<file path="src/rtl/alu_seq.sv">
// Sequential ALU with a valid/ready handshake, registered Z/N/C/V flags and
// multi-cycle shifts/rotates (one bit per cycle).
//
// state | meaning
// IDLE  | waiting for an op; in_ready follows CE
// SHIFT | operands captured; shifting while cnt>0, evaluates when cnt==0
// DONE  | result and flags held, out_valid=1 until out_ready
module alu_seq #(
  parameter int SIZE = 8,
  parameter int SHW  = $clog2(SIZE)
) (
  input  logic            clk,
  input  logic            rst,
  input  logic            CE,
  input  logic            in_valid,
  output logic            in_ready,
  input  logic [3:0]      OP_CODE,
  input  logic [SIZE-1:0] left_operand,
  input  logic [SIZE-1:0] right_operand,
  input  logic            carry_in,
  output logic            out_valid,
  input  logic            out_ready,
  output logic [SIZE-1:0] op_out,
  output logic            carry_out,
  output logic            zero_out,
  output logic            neg_out,
  output logic            ovf_out,
  output logic            busy
);

  localparam int M = SIZE - 1;
  localparam logic [SHW-1:0] CNT_ONE = {{(SHW-1){1'b0}}, 1'b1};

  typedef enum logic [1:0] {IDLE = 2'd0, SHIFT = 2'd1, DONE = 2'd2} state_t;

  state_t          state_q, state_d;
  logic [3:0]      op_q, op_d;
  logic [SIZE-1:0] work_q, work_d, r_q, r_d, res_q, res_d;
  logic [SHW-1:0]  cnt_q, cnt_d;
  logic            cin_q, cin_d, cbit_q, cbit_d;
  logic            c_q, c_d, z_q, z_d, n_q, n_d, v_q, v_d;

  logic            accept, is_shift, r_msb;
  logic [SIZE:0]   l_x, r_x, cin_x, one_x, ext;
  logic [SIZE-1:0] alu_res;
  logic            alu_c, alu_v;

  assign in_ready  = (state_q == IDLE) & CE;
  assign accept    = in_valid & in_ready;
  assign is_shift  = (OP_CODE[3:2] == 2'b11);
  assign out_valid = (state_q == DONE);
  assign busy      = (state_q != IDLE);
  assign op_out    = res_q;
  assign carry_out = c_q;
  assign zero_out  = z_q;
  assign neg_out   = n_q;
  assign ovf_out   = v_q;

  // work_q doubles as operand L; for shift ops it already holds the shifted value
  always_comb begin
    l_x   = {1'b0, work_q};
    r_x   = {1'b0, r_q};
    cin_x = {{SIZE{1'b0}}, cin_q};
    one_x = {{SIZE{1'b0}}, 1'b1};
    ext   = l_x;
    alu_c = 1'b0;
    alu_v = 1'b0;
    case (op_q)
      4'h0:    ext = l_x + r_x;
      4'h1:    ext = l_x + r_x + cin_x;
      4'h2:    ext = l_x - r_x;
      4'h3:    ext = l_x - r_x - cin_x;
      4'h4:    ext = l_x & r_x;
      4'h5:    ext = l_x | r_x;
      4'h6:    ext = l_x ^ r_x;
      4'h7:    ext = {1'b0, ~work_q};
      4'h8:    ext = r_x;
      4'hA:    ext = l_x + one_x;
      4'hB:    ext = l_x - one_x;
      default: ext = l_x;
    endcase
    alu_res = ext[SIZE-1:0];
    // INC/DEC behave as add/sub of a positive constant, so its sign bit is 0
    r_msb = op_q[3] ? 1'b0 : r_q[M];
    case (op_q)
      4'h0, 4'h1, 4'hA: begin
        alu_c = ext[SIZE];
        alu_v = (work_q[M] == r_msb) & (alu_res[M] != work_q[M]);
      end
      4'h2, 4'h3, 4'hB: begin
        alu_c = ext[SIZE];
        alu_v = (work_q[M] != r_msb) & (alu_res[M] != work_q[M]);
      end
      4'hC, 4'hD, 4'hE, 4'hF: alu_c = cbit_q;
      default: ;
    endcase
  end

  always_comb begin
    state_d = state_q;
    op_d    = op_q;
    work_d  = work_q;
    r_d     = r_q;
    cin_d   = cin_q;
    cnt_d   = cnt_q;
    cbit_d  = cbit_q;
    res_d   = res_q;
    c_d     = c_q;
    z_d     = z_q;
    n_d     = n_q;
    v_d     = v_q;
    case (state_q)
      IDLE: begin
        if (accept) begin
          op_d    = OP_CODE;
          work_d  = left_operand;
          r_d     = right_operand;
          cin_d   = carry_in;
          cbit_d  = 1'b0;
          cnt_d   = is_shift ? right_operand[SHW-1:0] : '0;
          state_d = SHIFT;
        end
      end
      SHIFT: begin
        if (cnt_q != '0) begin
          cnt_d = cnt_q - CNT_ONE;
          case (op_q[1:0])
            2'b00: begin cbit_d = work_q[M]; work_d = {work_q[SIZE-2:0], 1'b0};      end
            2'b01: begin cbit_d = work_q[0]; work_d = {1'b0, work_q[SIZE-1:1]};      end
            2'b10: begin cbit_d = work_q[M]; work_d = {work_q[SIZE-2:0], work_q[M]}; end
            default: begin cbit_d = work_q[0]; work_d = {work_q[0], work_q[SIZE-1:1]}; end
          endcase
        end else begin
          res_d   = alu_res;
          c_d     = alu_c;
          v_d     = alu_v;
          z_d     = (alu_res == '0);
          n_d     = alu_res[M];
          state_d = DONE;
        end
      end
      DONE: begin
        if (out_ready) state_d = IDLE;
      end
      default: state_d = IDLE;
    endcase
  end

  always_ff @(posedge clk or posedge rst) begin
    if (rst) begin
      state_q <= IDLE;
      op_q    <= '0;
      work_q  <= '0;
      r_q     <= '0;
      cin_q   <= 1'b0;
      cnt_q   <= '0;
      cbit_q  <= 1'b0;
      res_q   <= '0;
      c_q     <= 1'b0;
      z_q     <= 1'b0;
      n_q     <= 1'b0;
      v_q     <= 1'b0;
    end else if (CE) begin
      state_q <= state_d;
      op_q    <= op_d;
      work_q  <= work_d;
      r_q     <= r_d;
      cin_q   <= cin_d;
      cnt_q   <= cnt_d;
      cbit_q  <= cbit_d;
      res_q   <= res_d;
      c_q     <= c_d;
      z_q     <= z_d;
      n_q     <= n_d;
      v_q     <= v_d;
    end
  end

endmodule

</file>
<file path="config.mk">
export PLATFORM = ihp-sg13g2
export DESIGN_NAME = alu_seq
export DESIGN_NICKNAME = d
export VERILOG_FILES = /design/src/rtl/alu_seq.sv
export SDC_FILE = /design/constraint.sdc
export NUM_CORES = 1
export LEC_CHECK = 0
export ABC_CLOCK_PERIOD_IN_PS = 5110
export BUFFER_PORTS_ARGS = -buffer_cell sg13g2_buf_2
export CORE_UTILIZATION = 30
export CTS_BUF_LIST = sg13g2_buf_4
export CTS_CLUSTER_SIZE = 5
export DETAILED_ROUTE_END_ITERATION = 12
export GPL_TIMING_DRIVEN = 0
export PLACE_DENSITY = 0.5
export RECOVER_POWER = 100
export SLEW_MARGIN = 0
export SYNTH_ARGS = -nofsm -noshare
export SYNTH_HDL_FRONTEND = slang
export SYNTH_SLANG_ARGS = --single-unit
</file>
<file path="constraint.sdc">
create_clock -name clk -period 5.11 [get_ports clk]
set_input_delay 0.7665 -clock clk [delete_from_list [all_inputs] [get_ports clk]]
set_output_delay 0.7665 -clock clk [all_outputs]
set_load 0.02 [all_outputs]
</file>
== Word-level counts from Yosys, hierarchy flattened ==
Cells that the tools add are included.
Cells by class
  bitwise gates (word level): 9
  muxes and demuxes: 20
  $add $sub $neg: 7
  eq/ne operators: 26
  reduce and logical (&&, ||, !) cells: 16
Operators with widths (count)
  9-bit case mux with 11 select lines: 1
  4-bit == test (second input constant): 7
  8-bit case mux with 3 select lines: 1
  4-bit by 3-bit == test with 1-bit output (second input constant): 4
  8-bit two-way mux: 2
  8-bit case mux with 2 select lines: 1
  8-bit by 1-bit adder with 9-bit output (second input constant): 1
  8-bit by 8-bit adder with 9-bit output: 1
  9-bit by 1-bit adder with 9-bit output: 1
  3-bit two-way mux: 3
  8-bit by 1-bit subtractor with 9-bit output (second input constant): 1
  8-bit by 8-bit subtractor with 9-bit output: 1
  9-bit by 1-bit subtractor with 9-bit output: 1
  8-bit bitwise AND: 1
  4-bit by 2-bit == test with 1-bit output (second input constant): 2
  8-bit zero test: 1
  8-bit NOT: 1
  8-bit bitwise OR: 1
  4-bit AND reduction: 2
  8-bit bitwise XOR: 1
  2-bit == test (second input constant): 3
  2-bit two-way mux: 3
  2-bit != test (second input constant): 3
  1-bit case mux with 2 select lines: 3
  other kinds (20): 32
Storage, ports and cells
  bits in registers: 39
  logic and storage cells: 90
  output and inout port bits: 15
  bits of input ports: 26

== Depth between registers and ports, before layout ==
Gate-level depths: netlist of the first run.
  depth in word-level cells: 6
  depth in mapped cells: 13
  mapped depth without buffers: 10

== Worst setup path before layout of the first run ==
OpenSTA, ideal clock, no wires.
  path type: reg2reg
  start: register work_q[2]
  end: register z_q (netlist: zero_out)
  stages on the path, launching flop included: 12
  buffers on the path: 1
  required time: 4.980 ns
  data arrival time: 1.705 ns
  slack: 3.275 ns
  cells stage by stage: dfrbpq_1 > buf_16 > xnor2_1 > nand4_1 > o21ai_1 > o21ai_1 > xor2_1 > mux2_1 > a221oi_1 > nand3_1 > or4_1 > o21ai_1
On the way
  longest elaborated chain between the ends: 4
  elaborated cells between the ends (all ways): 12
  those cells by class: add/sub: 6; mux: 1; bitwise: 4; reduce/logical: 1
Ends and longest elaborated chain
  start: declaration: RTL line 38  | logic [SIZE-1:0] work_q, work_d, r_q, r_d, res_q, res_d;
  start signal: assignment: RTL line 166  | work_q <= work_d;
  8-bit by 8-bit subtractor with 9-bit output / 8-bit by 8-bit adder with 9-bit output (equally long branches)
  9-bit by 1-bit subtractor with 9-bit output / 9-bit by 1-bit adder with 9-bit output (equally long branches): RTL line 72, 70
  9-bit case mux with 11 select lines (*): RTL line 68  | case (op_q)
  8-bit zero test (*): RTL line 137  | z_d = (alu_res == '0);
  end signal: assignment: RTL line 173  | z_q <= z_d;
  end: declaration: RTL line 41  | logic c_q, c_d, z_q, z_d, n_q, n_d, v_q, v_d;
Every way passes the cells marked *; elsewhere a longest branch is shown, timed or not.
A chain may end at the register's enable or synchronous reset.

== Worst setup path in the final report of the first run ==
  start: register work_q[2]
  end: register v_q (netlist: ovf_out)
On the way
  longest elaborated chain between the ends: 6
  elaborated cells between the ends (all ways): 11
  those cells by class: add/sub: 6; eq/ne: 1; mux: 2; bitwise: 2
Ends and longest elaborated chain
  8-bit by 8-bit subtractor with 9-bit output / 8-bit by 8-bit adder with 9-bit output (equally long branches)
  9-bit by 1-bit subtractor with 9-bit output / 9-bit by 1-bit adder with 9-bit output (equally long branches): RTL line 72, 70
  9-bit case mux with 11 select lines (*): RTL line 68
  1-bit != test (*): RTL line 88, 92
  1-bit bitwise AND (on tied branches): RTL line 92, 88
  1-bit case mux with 2 select lines (*): RTL line 85  | case (op_q)
  end signal: assignment: RTL line 175  | v_q <= v_d;
  end: declaration: RTL line 41
Marked as above.

==> impl_metrics.py, run 1 <==
metrics = {
    "outcome": {
        "outcome": "finished, final reports clean",
    },
    "timing": {
        "tightest_slew_ps": 852,
        "period_share": 0.624,
        "hold_viol_final": 0,
        "rsz0062_at_grt": "false",
        "tns_ps": 0,
        "max_freq_mhz": 314,
        "finalClockSkew_ps": 15.9,
        "report.final.slew_viol_count": 0,
        "drv_fanout": 0,
        "min_period_ps": 3190,
        "setup_viol": 0,
        "slew_headroom": 0.660,
    },
    "detailed_routing": {
        "routedWlPerCell_um": 31.6,
        "dr.pass1.iters": 4,
        "route.metal3.wl_um": 10100,
        "drcViolationCount": 0,
        "dr_wl_metal4_um": 1310,
        "top_layer_used": "Metal5",
        "drt_iter0_drc": 349,
        "viasPerCell": 6.76,
        "vias": 4657,
        "ant_nets": 0,
        "wirelength_um": 21800,
        "drt-metal2-wl_um": 10400,
    },
    "logic_synthesis": {
        "synth_nets": 617,
        "ys_ff_latch": 38,
        "synth_area_um2": 7200,
        "synth_xor_area_frac": 0.0706,
        "synth_compound_area_frac": 0.249,
        "synth-seq-area-share": 0.259,
        "syn-instance-count": 591,
        "synth_area_per_cell_um2": 12.2,
        "ys_types": 35,
        "synth_comb_area_leader": "simple AND/OR/NAND/NOR gates",
        "yosysWarnings": 1,
        "synth_simple_gate_area_frac": 0.300,
        "synth_mux_area_frac": 0.0353,
    },
    "power": {
        "leakage_uw": 0.977,
        "p_total_uw": 2560,
        "power.density_nw_per_um2": 322,
        "vdd_ir_drop_max_mv": 2.81,
    },
    "hold_path": {
        "hold_start": "op_out[0]",
        "hold_class": "reg2reg",
    },
    "layout": {
        "register_area_um2": 1860,
        "n_fill_cell": 1641,
        "final_common_cell": "buf_1",
        "final_core_util": 0.341,
        "final_nets": 715,
        "final_cell_mix": "buf_1, o21ai_1, nand2_1",
        "multiInputGateArea_um2": 4700,
        "area_growth_pct": 10.6,
        "n_antenna_cell": 0,
        "layout-drive-gt1-share": 0.0697,
    },
    "worst_setup_path": {
        "arrival_ps": 3280,
        "slowest_delay_ps": 440,
        "cp_slowest_cell": "dlygate4sd3_1",
        "cp_cell_sequence": "dlygate4sd3_1 -> buf_1 -> inv_1 -> a221oi_1 -> dlygate4sd2_1 -> buf_1 -> nor4_1 -> nor4_1 -> o21ai_1 -> xor2_1 -> a221oi_1 -> nand4_1 -> xnor2_1 -> o21ai_1",
        "crit_type": "reg2reg",
        "setup.worst_path.start_class": "flip-flop",
        "critPathLaunch": "work_q[2]",
        "critical_path_peak_fanout": 8,
        "r2r_start": "work_q[2]",
        "critPathCaptureType": "flip-flop",
        "cp.required_ps": 5210,
    },
    "clock_tree": {
        "clk_latency_ps": 240,
        "clk_pin_slew_ps": 50,
        "cts_hold_buffers": 0,
        "cts_resized": 0,
        "cts_buffer_depth": 2,
        "cts_tree": "done",
        "postCtsSetupBuffers": 0,
        "cts_sinks": 38,
        "cts_made_buffers": 9,
        "clockRootBuffer": "buf_4",
        "htree_levels": 3,
    },
    "placed_design": {
        "gp_congestion": 0.514,
        "dp_hpwl_um": 17700,
        "port_buffers": 40,
    },
    "die": {
        "top_level_ports": 41,
        "taps": 0,
        "die_w_um": 190,
        "die_area_um2": 36100,
        "fp.coreArea_um2": 23400,
        "fp.dieH_um": 190,
        "initial_core_util": 0.308,
        "num_rows": 40,
    },
    "global_route": {
        "grt_start_max_net_pins": 9,
        "antenna_found_initial": 0,
        "grt_usage": 0.0807,
        "grt_pass1_wl_um": 32900,
        "grt_pass1_vias": 4526,
        "grt_overflow": 0,
    },
    "job": {
        "cap_viol_max_count": 0,
    },
}
stage by stage:
| step | cells | hold slack, ps | cell area, µm² | setup slack, ps |
|---|---|---|---|---|
| after CTS | 689 | 292 | 8040 | 2430 |
| after global placement | 631 | 276 | 7560 | 2800 |
| after floorplan | 591 | 263 | 7200 | 3270 |
| final | 689 | 288 | 7960 | 1920 |
| after global routing | 689 | 311 | 7960 | 1670 |
| after detailed placement | 678 | 278 | 7900 | 2470 |
registers in the layout, summed over array words and instances, names as in the netlist:
register   flops
carry_out      1
cbit_q         1
cin_q          1
cnt_q          3
op_out         8
op_q           4
ovf_out        1
r_q            8
state_q        2
work_q         8
zero_out       1
power breakdown:
part           internal, µW  switching [µW]
Combinational           654            1120
Clock                  66.1            84.1
Sequential              587            50.9
Total                  1310            1250
routing by layer:
layer / global-route usage / vias up
Metal1: - / 2291
Metal2: 0.196 / 2182
Metal3: 0.131 / 182
Metal4: 0.00284 / 2
Metal5: 0 / -
Yosys cell counts:
cell type	count	area (µm²)
or4_1	2	29.0
nor3_1	16	145
a21o_1	14	178
buf_16	1	45.4
nor4_1	6	65.3
buf_8	1	23.6
or2_1	9	81.6
mux2_1	14	254
and2_1	15	136
xor2_1	10	145
nor2b_1	14	127
buf_1	41	298
nand2b_1	13	118
nand3_1	25	227
a221oi_1	17	247
nor2_2	1	10.9
a21oi_1	30	272
nor2_1	48	348
buf_4	3	43.5
inv_1	22	120
nor4_2	2	43.5
nand2_1	75	544
or3_1	7	88.9
a21oi_2	1	14.5
buf_2	10	90.7
a22oi_1	23	250
dfrbpq_1	38	1860
and4_1	2	29.0
and3_1	1	12.7
xnor2_1	25	363
nand3b_1	2	25.4
nand4_1	9	98.0
o21ai_1	92	835
nor2b_2	1	12.7
nand2b_2	1	14.5
final timing paths:
check,to,slack [ps],depth (start not counted)
max,ovf_out,1920,14
min,op_out[0],290,2
max reg2reg,ovf_out,1920,14
min reg2reg,op_out[0],290,2
max in group asynchronous,op_out[5],3630,4
min in group asynchronous,op_out[7],810,2
layout make-up:
type | instances | share of cell area
multi-input combinational | 475 | 0.591
sequential | 38 | 0.234
timing repair buffer | 87 | 0.0845
buffer | 56 | 0.0581
clock buffer | 9 | 0.0164
inverter | 22 | 0.0150
clock inverter | 2 | 0.00137
logic make-up (layout without fill, tap and decap cells):
group                  count (synthesis)  in the layout
AND/OR/NAND/NOR                      249            249
AO/OA/AOI/OAI                        177            177
buffers and inverters                 78            176
flip-flops                            38             38
XOR/XNOR                              35             35
multiplexers                          14             14
worst max-delay path: cells and delay by family, from the launching register on:
kind / cells / cell delay (ps)
compound gates: 4 / 600
xor+xnor: 2 / 300
buf+inv: 5 / 1310
flops: 1 / 230
simple gates: 3 / 600
(Power assumes the default switching activity.)
==> inputs of run 2 (changes only) <==
Settings changed: ABC_CLOCK_PERIOD_IN_PS 5110 to 2800, PLACE_DENSITY 0.5 to 0.52.
Clock period 5.11 ns to 2.8 ns, I/O delays scaled along.
==> run 2 against run 1 <==
  * Sequential power up 83%
  * Count of clock-buffer cells in the layout unchanged
  * Clock skew down 1.9 ps
  * First-iteration DRC count down 14%
  * Flip-flop and latch count unchanged
  * Routed wire length down 2.3%
  * Total power up 84%
  * Setup slack worse by 1700 ps
  * Critical path depth down 1
  * Cell count up 0.44%
  * Sequential share of layout area down 0.22 points
  * Global-route usage down 0.057 points
==> impl_metrics.py, run 2 (synthesized netlist as in run 1, its figures left out) <==
metrics = {
    "outcome": {
        "outcome": "finished, final reports clean",
    },
    "clock_tree": {
        "cts_made_buffers": 9,
        "clk_latency_ps": 250,
        "cts_sinks": 38,
        "clk_pin_slew_ps": 50,
        "clockRootBuffer": "buf_4",
        "cts_buffer_depth": 2,
        "cts_tree": "done",
        "htree_levels": 3,
    },
    "worst_setup_path": {
        "arrival_ps": 2670,
        "critical_path_peak_fanout": 8,
        "crit_type": "reg2reg",
        "cp_cell_sequence": "buf_16 -> buf_1 -> xnor2_1 -> nand4_1 -> o21ai_1 -> o21ai_1 -> xor2_1 -> mux2_1 -> a221oi_1 -> buf_1 -> nand3_1 -> or4_1 -> o21ai_1",
        "r2r_slack_ps": 240,
        "path_delay_family": "simple AND/OR/NAND/NOR gates",
        "critPathCaptureType": "flip-flop",
        "cp.required_ps": 2910,
        "path_buf_inv": 3,
        "cpMostUsedCell": "o21ai_1",
        "slowest_delay_ps": 350,
        "setup.worst_path.start_class": "flip-flop",
        "cp_slowest_cell": "nand4_1",
    },
    "timing": {
        "finalClockSkew_ps": 14.1,
        "setup_viol": 0,
        "tns_ps": 0,
        "hold_viol_final": 0,
        "period_share": 0.915,
        "slew_headroom": 0.702,
        "report.final.slew_viol_count": 0,
        "min_period_ps": 2560,
        "rsz0062_at_grt": "false",
        "tightest_slew_ps": 748,
        "max_freq_mhz": 390,
        "drv_fanout": 0,
    },
    "global_route": {
        "grt_start_max_net_pins": 9,
        "grt_pass1_vias": 4638,
        "grt_overflow": 0,
        "antenna_found_initial": 0,
        "grt_usage": 0.0801,
        "grt_pass1_wl_um": 32600,
    },
    "power": {
        "power.density_nw_per_um2": 587,
        "vdd_ir_drop_max_mv": 7.04,
        "leakage_uw": 0.978,
    },
    "die": {
        "die_area_um2": 36100,
        "top_level_ports": 41,
        "initial_core_util": 0.308,
        "num_rows": 40,
        "fp.dieH_um": 190,
        "die_w_um": 190,
        "taps": 0,
        "fp.coreArea_um2": 23400,
    },
    "placed_design": {
        "port_buffers": 40,
        "dp_hpwl_um": 17400,
        "gp_congestion": 0.512,
        "dpl-instance-area_um2": 7900,
    },
    "detailed_routing": {
        "dr.pass1.iters": 5,
        "wirelength_um": 21300,
        "viasPerCell": 6.69,
        "ant_nets": 0,
        "drcViolationCount": 0,
        "routedWlPerCell_um": 30.8,
        "vias": 4630,
        "drt_iter0_drc": 301,
    },
    "layout": {
        "n_antenna_cell": 0,
        "final_common_cell": "buf_1",
        "final_cell_mix": "buf_1, o21ai_1, nand2_1",
        "area_growth_pct": 11.7,
        "final_nets": 718,
        "finalInstanceArea_um2": 8040,
        "layout-drive-gt1-share": 0.0795,
    },
    "hold_path": {
        "hold_class": "reg2reg",
    },
    "job": {
        "cap_viol_max_count": 0,
    },
}
[run 2: through the flow]
stage                util  total power [µW]  cells  setup WS, ps  hold slack [ps]
floorplan               -              3440    591           965              263
global placement    0.324              4210    631           513              275
detailed placement  0.338              4390    678           154              278
CTS                 0.344              4680    689           134              292
global route        0.344              5080    692          45.5              296
finish              0.344              4720    692           238              286
[run 2: what timing repair did]
item / CTS / global route
setup endpoints to repair: 0 / 3
setup buffers: 0 / 3
hold buffers: 0 / 0
gates resized for setup: 0 / 1
[run 2: worst paths after layout]
check                               start  depth (start not counted)        end
worst max-delay path            work_q[2]                         13   zero_out
worst min-delay path            op_out[0]                          2  op_out[0]
worst max register to register  work_q[2]                         13   zero_out
worst min register to register  op_out[0]                          2  op_out[0]
max in group asynchronous             rst                          4  carry_out
min in group asynchronous             rst                          3    op_q[1]
[run 2: final cells by class]
type	instances	area (µm²)
Fill cell	1620	15300
Multi-Input combinational cell	475	4720
Clock inverter	2	10.9
Clock buffer	9	131
Sequential cell	38	1860
Timing Repair Buffer	90	699
Buffer	56	499
Inverter	22	122
[run 2: per-layer routing]
layer / vias to the layer above / share of wire / track usage / wire (µm)
Metal1: 2298 / - / - / -
Metal4: 5 / 0.052 / 0.00198 / 1110
Metal5: - / 0.0017 / 0 / 36
Metal2: 2158 / 0.49 / 0.195 / 10400
Metal3: 169 / 0.46 / 0.131 / 9780
[run 2: power breakdown]
group | internal, µW | switching (µW)
logic | 1240 | 2030
registers | 1070 | 96.6
clock network | 121 | 156
[run 2: tightest hold or removal path, stage by stage, from the launching register on]
cell      delay (ps)
dfrbpq_1         180
nand2_1           30
o21ai_1           40
==> inputs of run 3 (changes only) <==
==> constraint.sdc (replaced) <==
create_clock -name clk -period 2.8 [get_ports clk]
set_input_delay 0.56 -clock clk [delete_from_list [all_inputs] [get_ports clk]]
set_output_delay 0.56 -clock clk [all_outputs]
set_load 0.02 [all_outputs]
==> run 3 against run 2 <==
  * Sequential share of layout area is essentially flat
  * Non-clock buffer count stayed put
  * Via count up 0.11%
  * Die area unchanged
  * Critical path type unchanged
  * Critical endpoint unchanged
  * Largest cell class unchanged
==> impl_metrics.py, run 3 (synthesized netlist as in run 1, its figures left out) <==
metrics = {
    "outcome": {
        "outcome": "finished, final reports clean",
    },
    "worst_setup_path": {
        "cp_slowest_cell": "nand4_1",
        "cp_cell_sequence": "buf_16 -> buf_1 -> xnor2_1 -> nand4_1 -> o21ai_1 -> o21ai_1 -> xor2_1 -> mux2_1 -> a221oi_1 -> buf_1 -> nand3_1 -> or4_1 -> o21ai_1",
        "r2r_start": "work_q[2]",
        "ff2ff_path_depth": 13,
        "setup.worst_path.start_class": "flip-flop",
        "critPathCaptureType": "flip-flop",
        "cp.required_ps": 2910,
        "crit_type": "reg2reg",
        "path_buf_inv": 3,
        "critical_path_peak_fanout": 8,
        "worstReg2RegEnd": "zero_out",
        "slowest_delay_ps": 350,
        "path_delay_family": "simple AND/OR/NAND/NOR gates",
        "cpMostUsedCell": "o21ai_1",
        "r2r_slack_ps": 240,
        "arrival_ps": 2670,
    },
    "hold_path": {
        "hold_start": "op_out[0]",
        "hold_class": "reg2reg",
        "hold_depth": 2,
        "hold_end": "op_out[0]",
    },
    "power": {
        "switching_share": 0.484,
        "combinationalPowerShare": 0.693,
        "internal_power_uw": 2430,
        "p_switching_uw": 2280,
        "leakage_uw": 0.978,
        "p_clk_frac": 0.059,
        "vdd_ir_drop_max_mv": 7.04,
        "power.density_nw_per_um2": 587,
        "p_total_uw": 4720,
        "seqPwrFrac": 0.248,
    },
    "layout": {
        "stdcell_count": 692,
        "final_cell_mix": "buf_1, o21ai_1, nand2_1",
        "n_antenna_cell": 0,
        "final_nets": 718,
        "layout-drive-gt1-share": 0.0780,
        "area_growth_pct": 11.6,
        "final_common_cell": "buf_1",
    },
    "detailed_routing": {
        "dr.pass1.iters": 5,
        "vias": 4635,
        "ant_nets": 0,
        "viasPerCell": 6.70,
        "wirelength_um": 21300,
        "routedWlPerCell_um": 30.8,
        "drt_iter0_drc": 308,
        "drcViolationCount": 0,
    },
    "clock_tree": {
        "cts_buffer_depth": 2,
        "cts_sinks": 38,
        "cts_hold_buffers": 0,
        "clockRootBuffer": "buf_4",
        "cts_tree": "done",
        "clk_pin_slew_ps": 50,
        "clk_latency_ps": 250,
        "cts_made_buffers": 9,
        "htree_levels": 3,
    },
    "timing": {
        "period_share": 0.916,
        "min_period_ps": 2560,
        "setup_viol": 0,
        "tightest_slew_ps": 748,
        "report.final.slew_viol_count": 0,
        "finalClockSkew_ps": 14.1,
        "slew_headroom": 0.702,
        "rsz0062_at_grt": "false",
        "drv_fanout": 0,
        "tns_ps": 0,
        "max_freq_mhz": 390,
        "hold_viol_final": 0,
    },
    "placed_design": {
        "dp_cells": 678,
        "gp_congestion": 0.512,
        "port_buffers": 40,
        "dp_hpwl_um": 17400,
    },
    "global_route": {
        "grt_usage": 0.0801,
        "grt_overflow": 0,
        "grt_pass1_vias": 4638,
        "antenna_found_initial": 0,
        "grt_pass1_wl_um": 32600,
        "grt_start_max_net_pins": 9,
    },
    "die": {
        "num_rows": 40,
        "taps": 0,
        "fp.dieH_um": 190,
        "fp.coreArea_um2": 23400,
        "top_level_ports": 41,
        "die_area_um2": 36100,
        "die_w_um": 190,
        "initial_core_util": 0.308,
    },
    "job": {
        "cap_viol_max_count": 0,
    },
}
## run 3: cell count changes in the layout (fill, tap and decap cells not counted)
cell	delta
buf_1	+1
buf_2	-1
## run 3: worst max-delay path by stage
stage	slack, ps	cells after the start	start	to
floorplan	960	11	work_q[2]	zero_out
global placement	510	11	work_q[2]	zero_out
detailed placement	150	14	work_q[2]	ovf_out
CTS	130	14	work_q[2]	ovf_out
global route	50	13	work_q[2]	zero_out
finish	240	13	work_q[2]	zero_out
## run 3: routing by layer
layer / routed length [µm] / global-route usage / up-vias
Metal1: - / - / 2297
Metal2: 10400 / 0.195 / 2159
Metal3: 9790 / 0.131 / 174
Metal4: 1110 / 0.00198 / 5
Metal5: 36 / 0 / -
## run 3: worst min-delay path, cell delays in order, from the launching register on
cell	delay, ps
dfrbpq_1	180
nand2_1	30
o21ai_1	40
## run 3: power by group through the flow
stage / combinational, µW / sequential, µW / clock (µW)
global route: 3590 / 1190 / 304
global placement: 3040 / 1180 / 0
detailed placement: 3200 / 1180 / 0
floorplan: 2250 / 1190 / 0
CTS: 3220 / 1170 / 282
finish: 3270 / 1170 / 277
## run 3: metrics by stage
stage	utilization	worst slack, ps	cell area (µm²)	hold slack (ps)
2_1_floorplan	-	965	7200	263
4_1_cts	0.344	134	8040	292
3_3_place_gp	0.324	513	7560	275
6_report	0.344	236	8040	286
5_1_grt	0.344	45.5	8040	305
3_5_place_dp	0.338	154	7900	278
## run 3: area by class of cell
type,count,area (µm²)
fill,1621,15300
multi-input combinational,475,4720
sequential,38,1860
timing repair buffer,90,697
buffer,56,499
clock buffer,9,131
inverter,22,122
clock inverter,2,10.9
## run 3: what timing repair did
action,CTS,global route
setup buffers,0,3
endpoints found under the setup margin,0,3
gates resized for setup,0,1
hold endpoints to repair,0,0
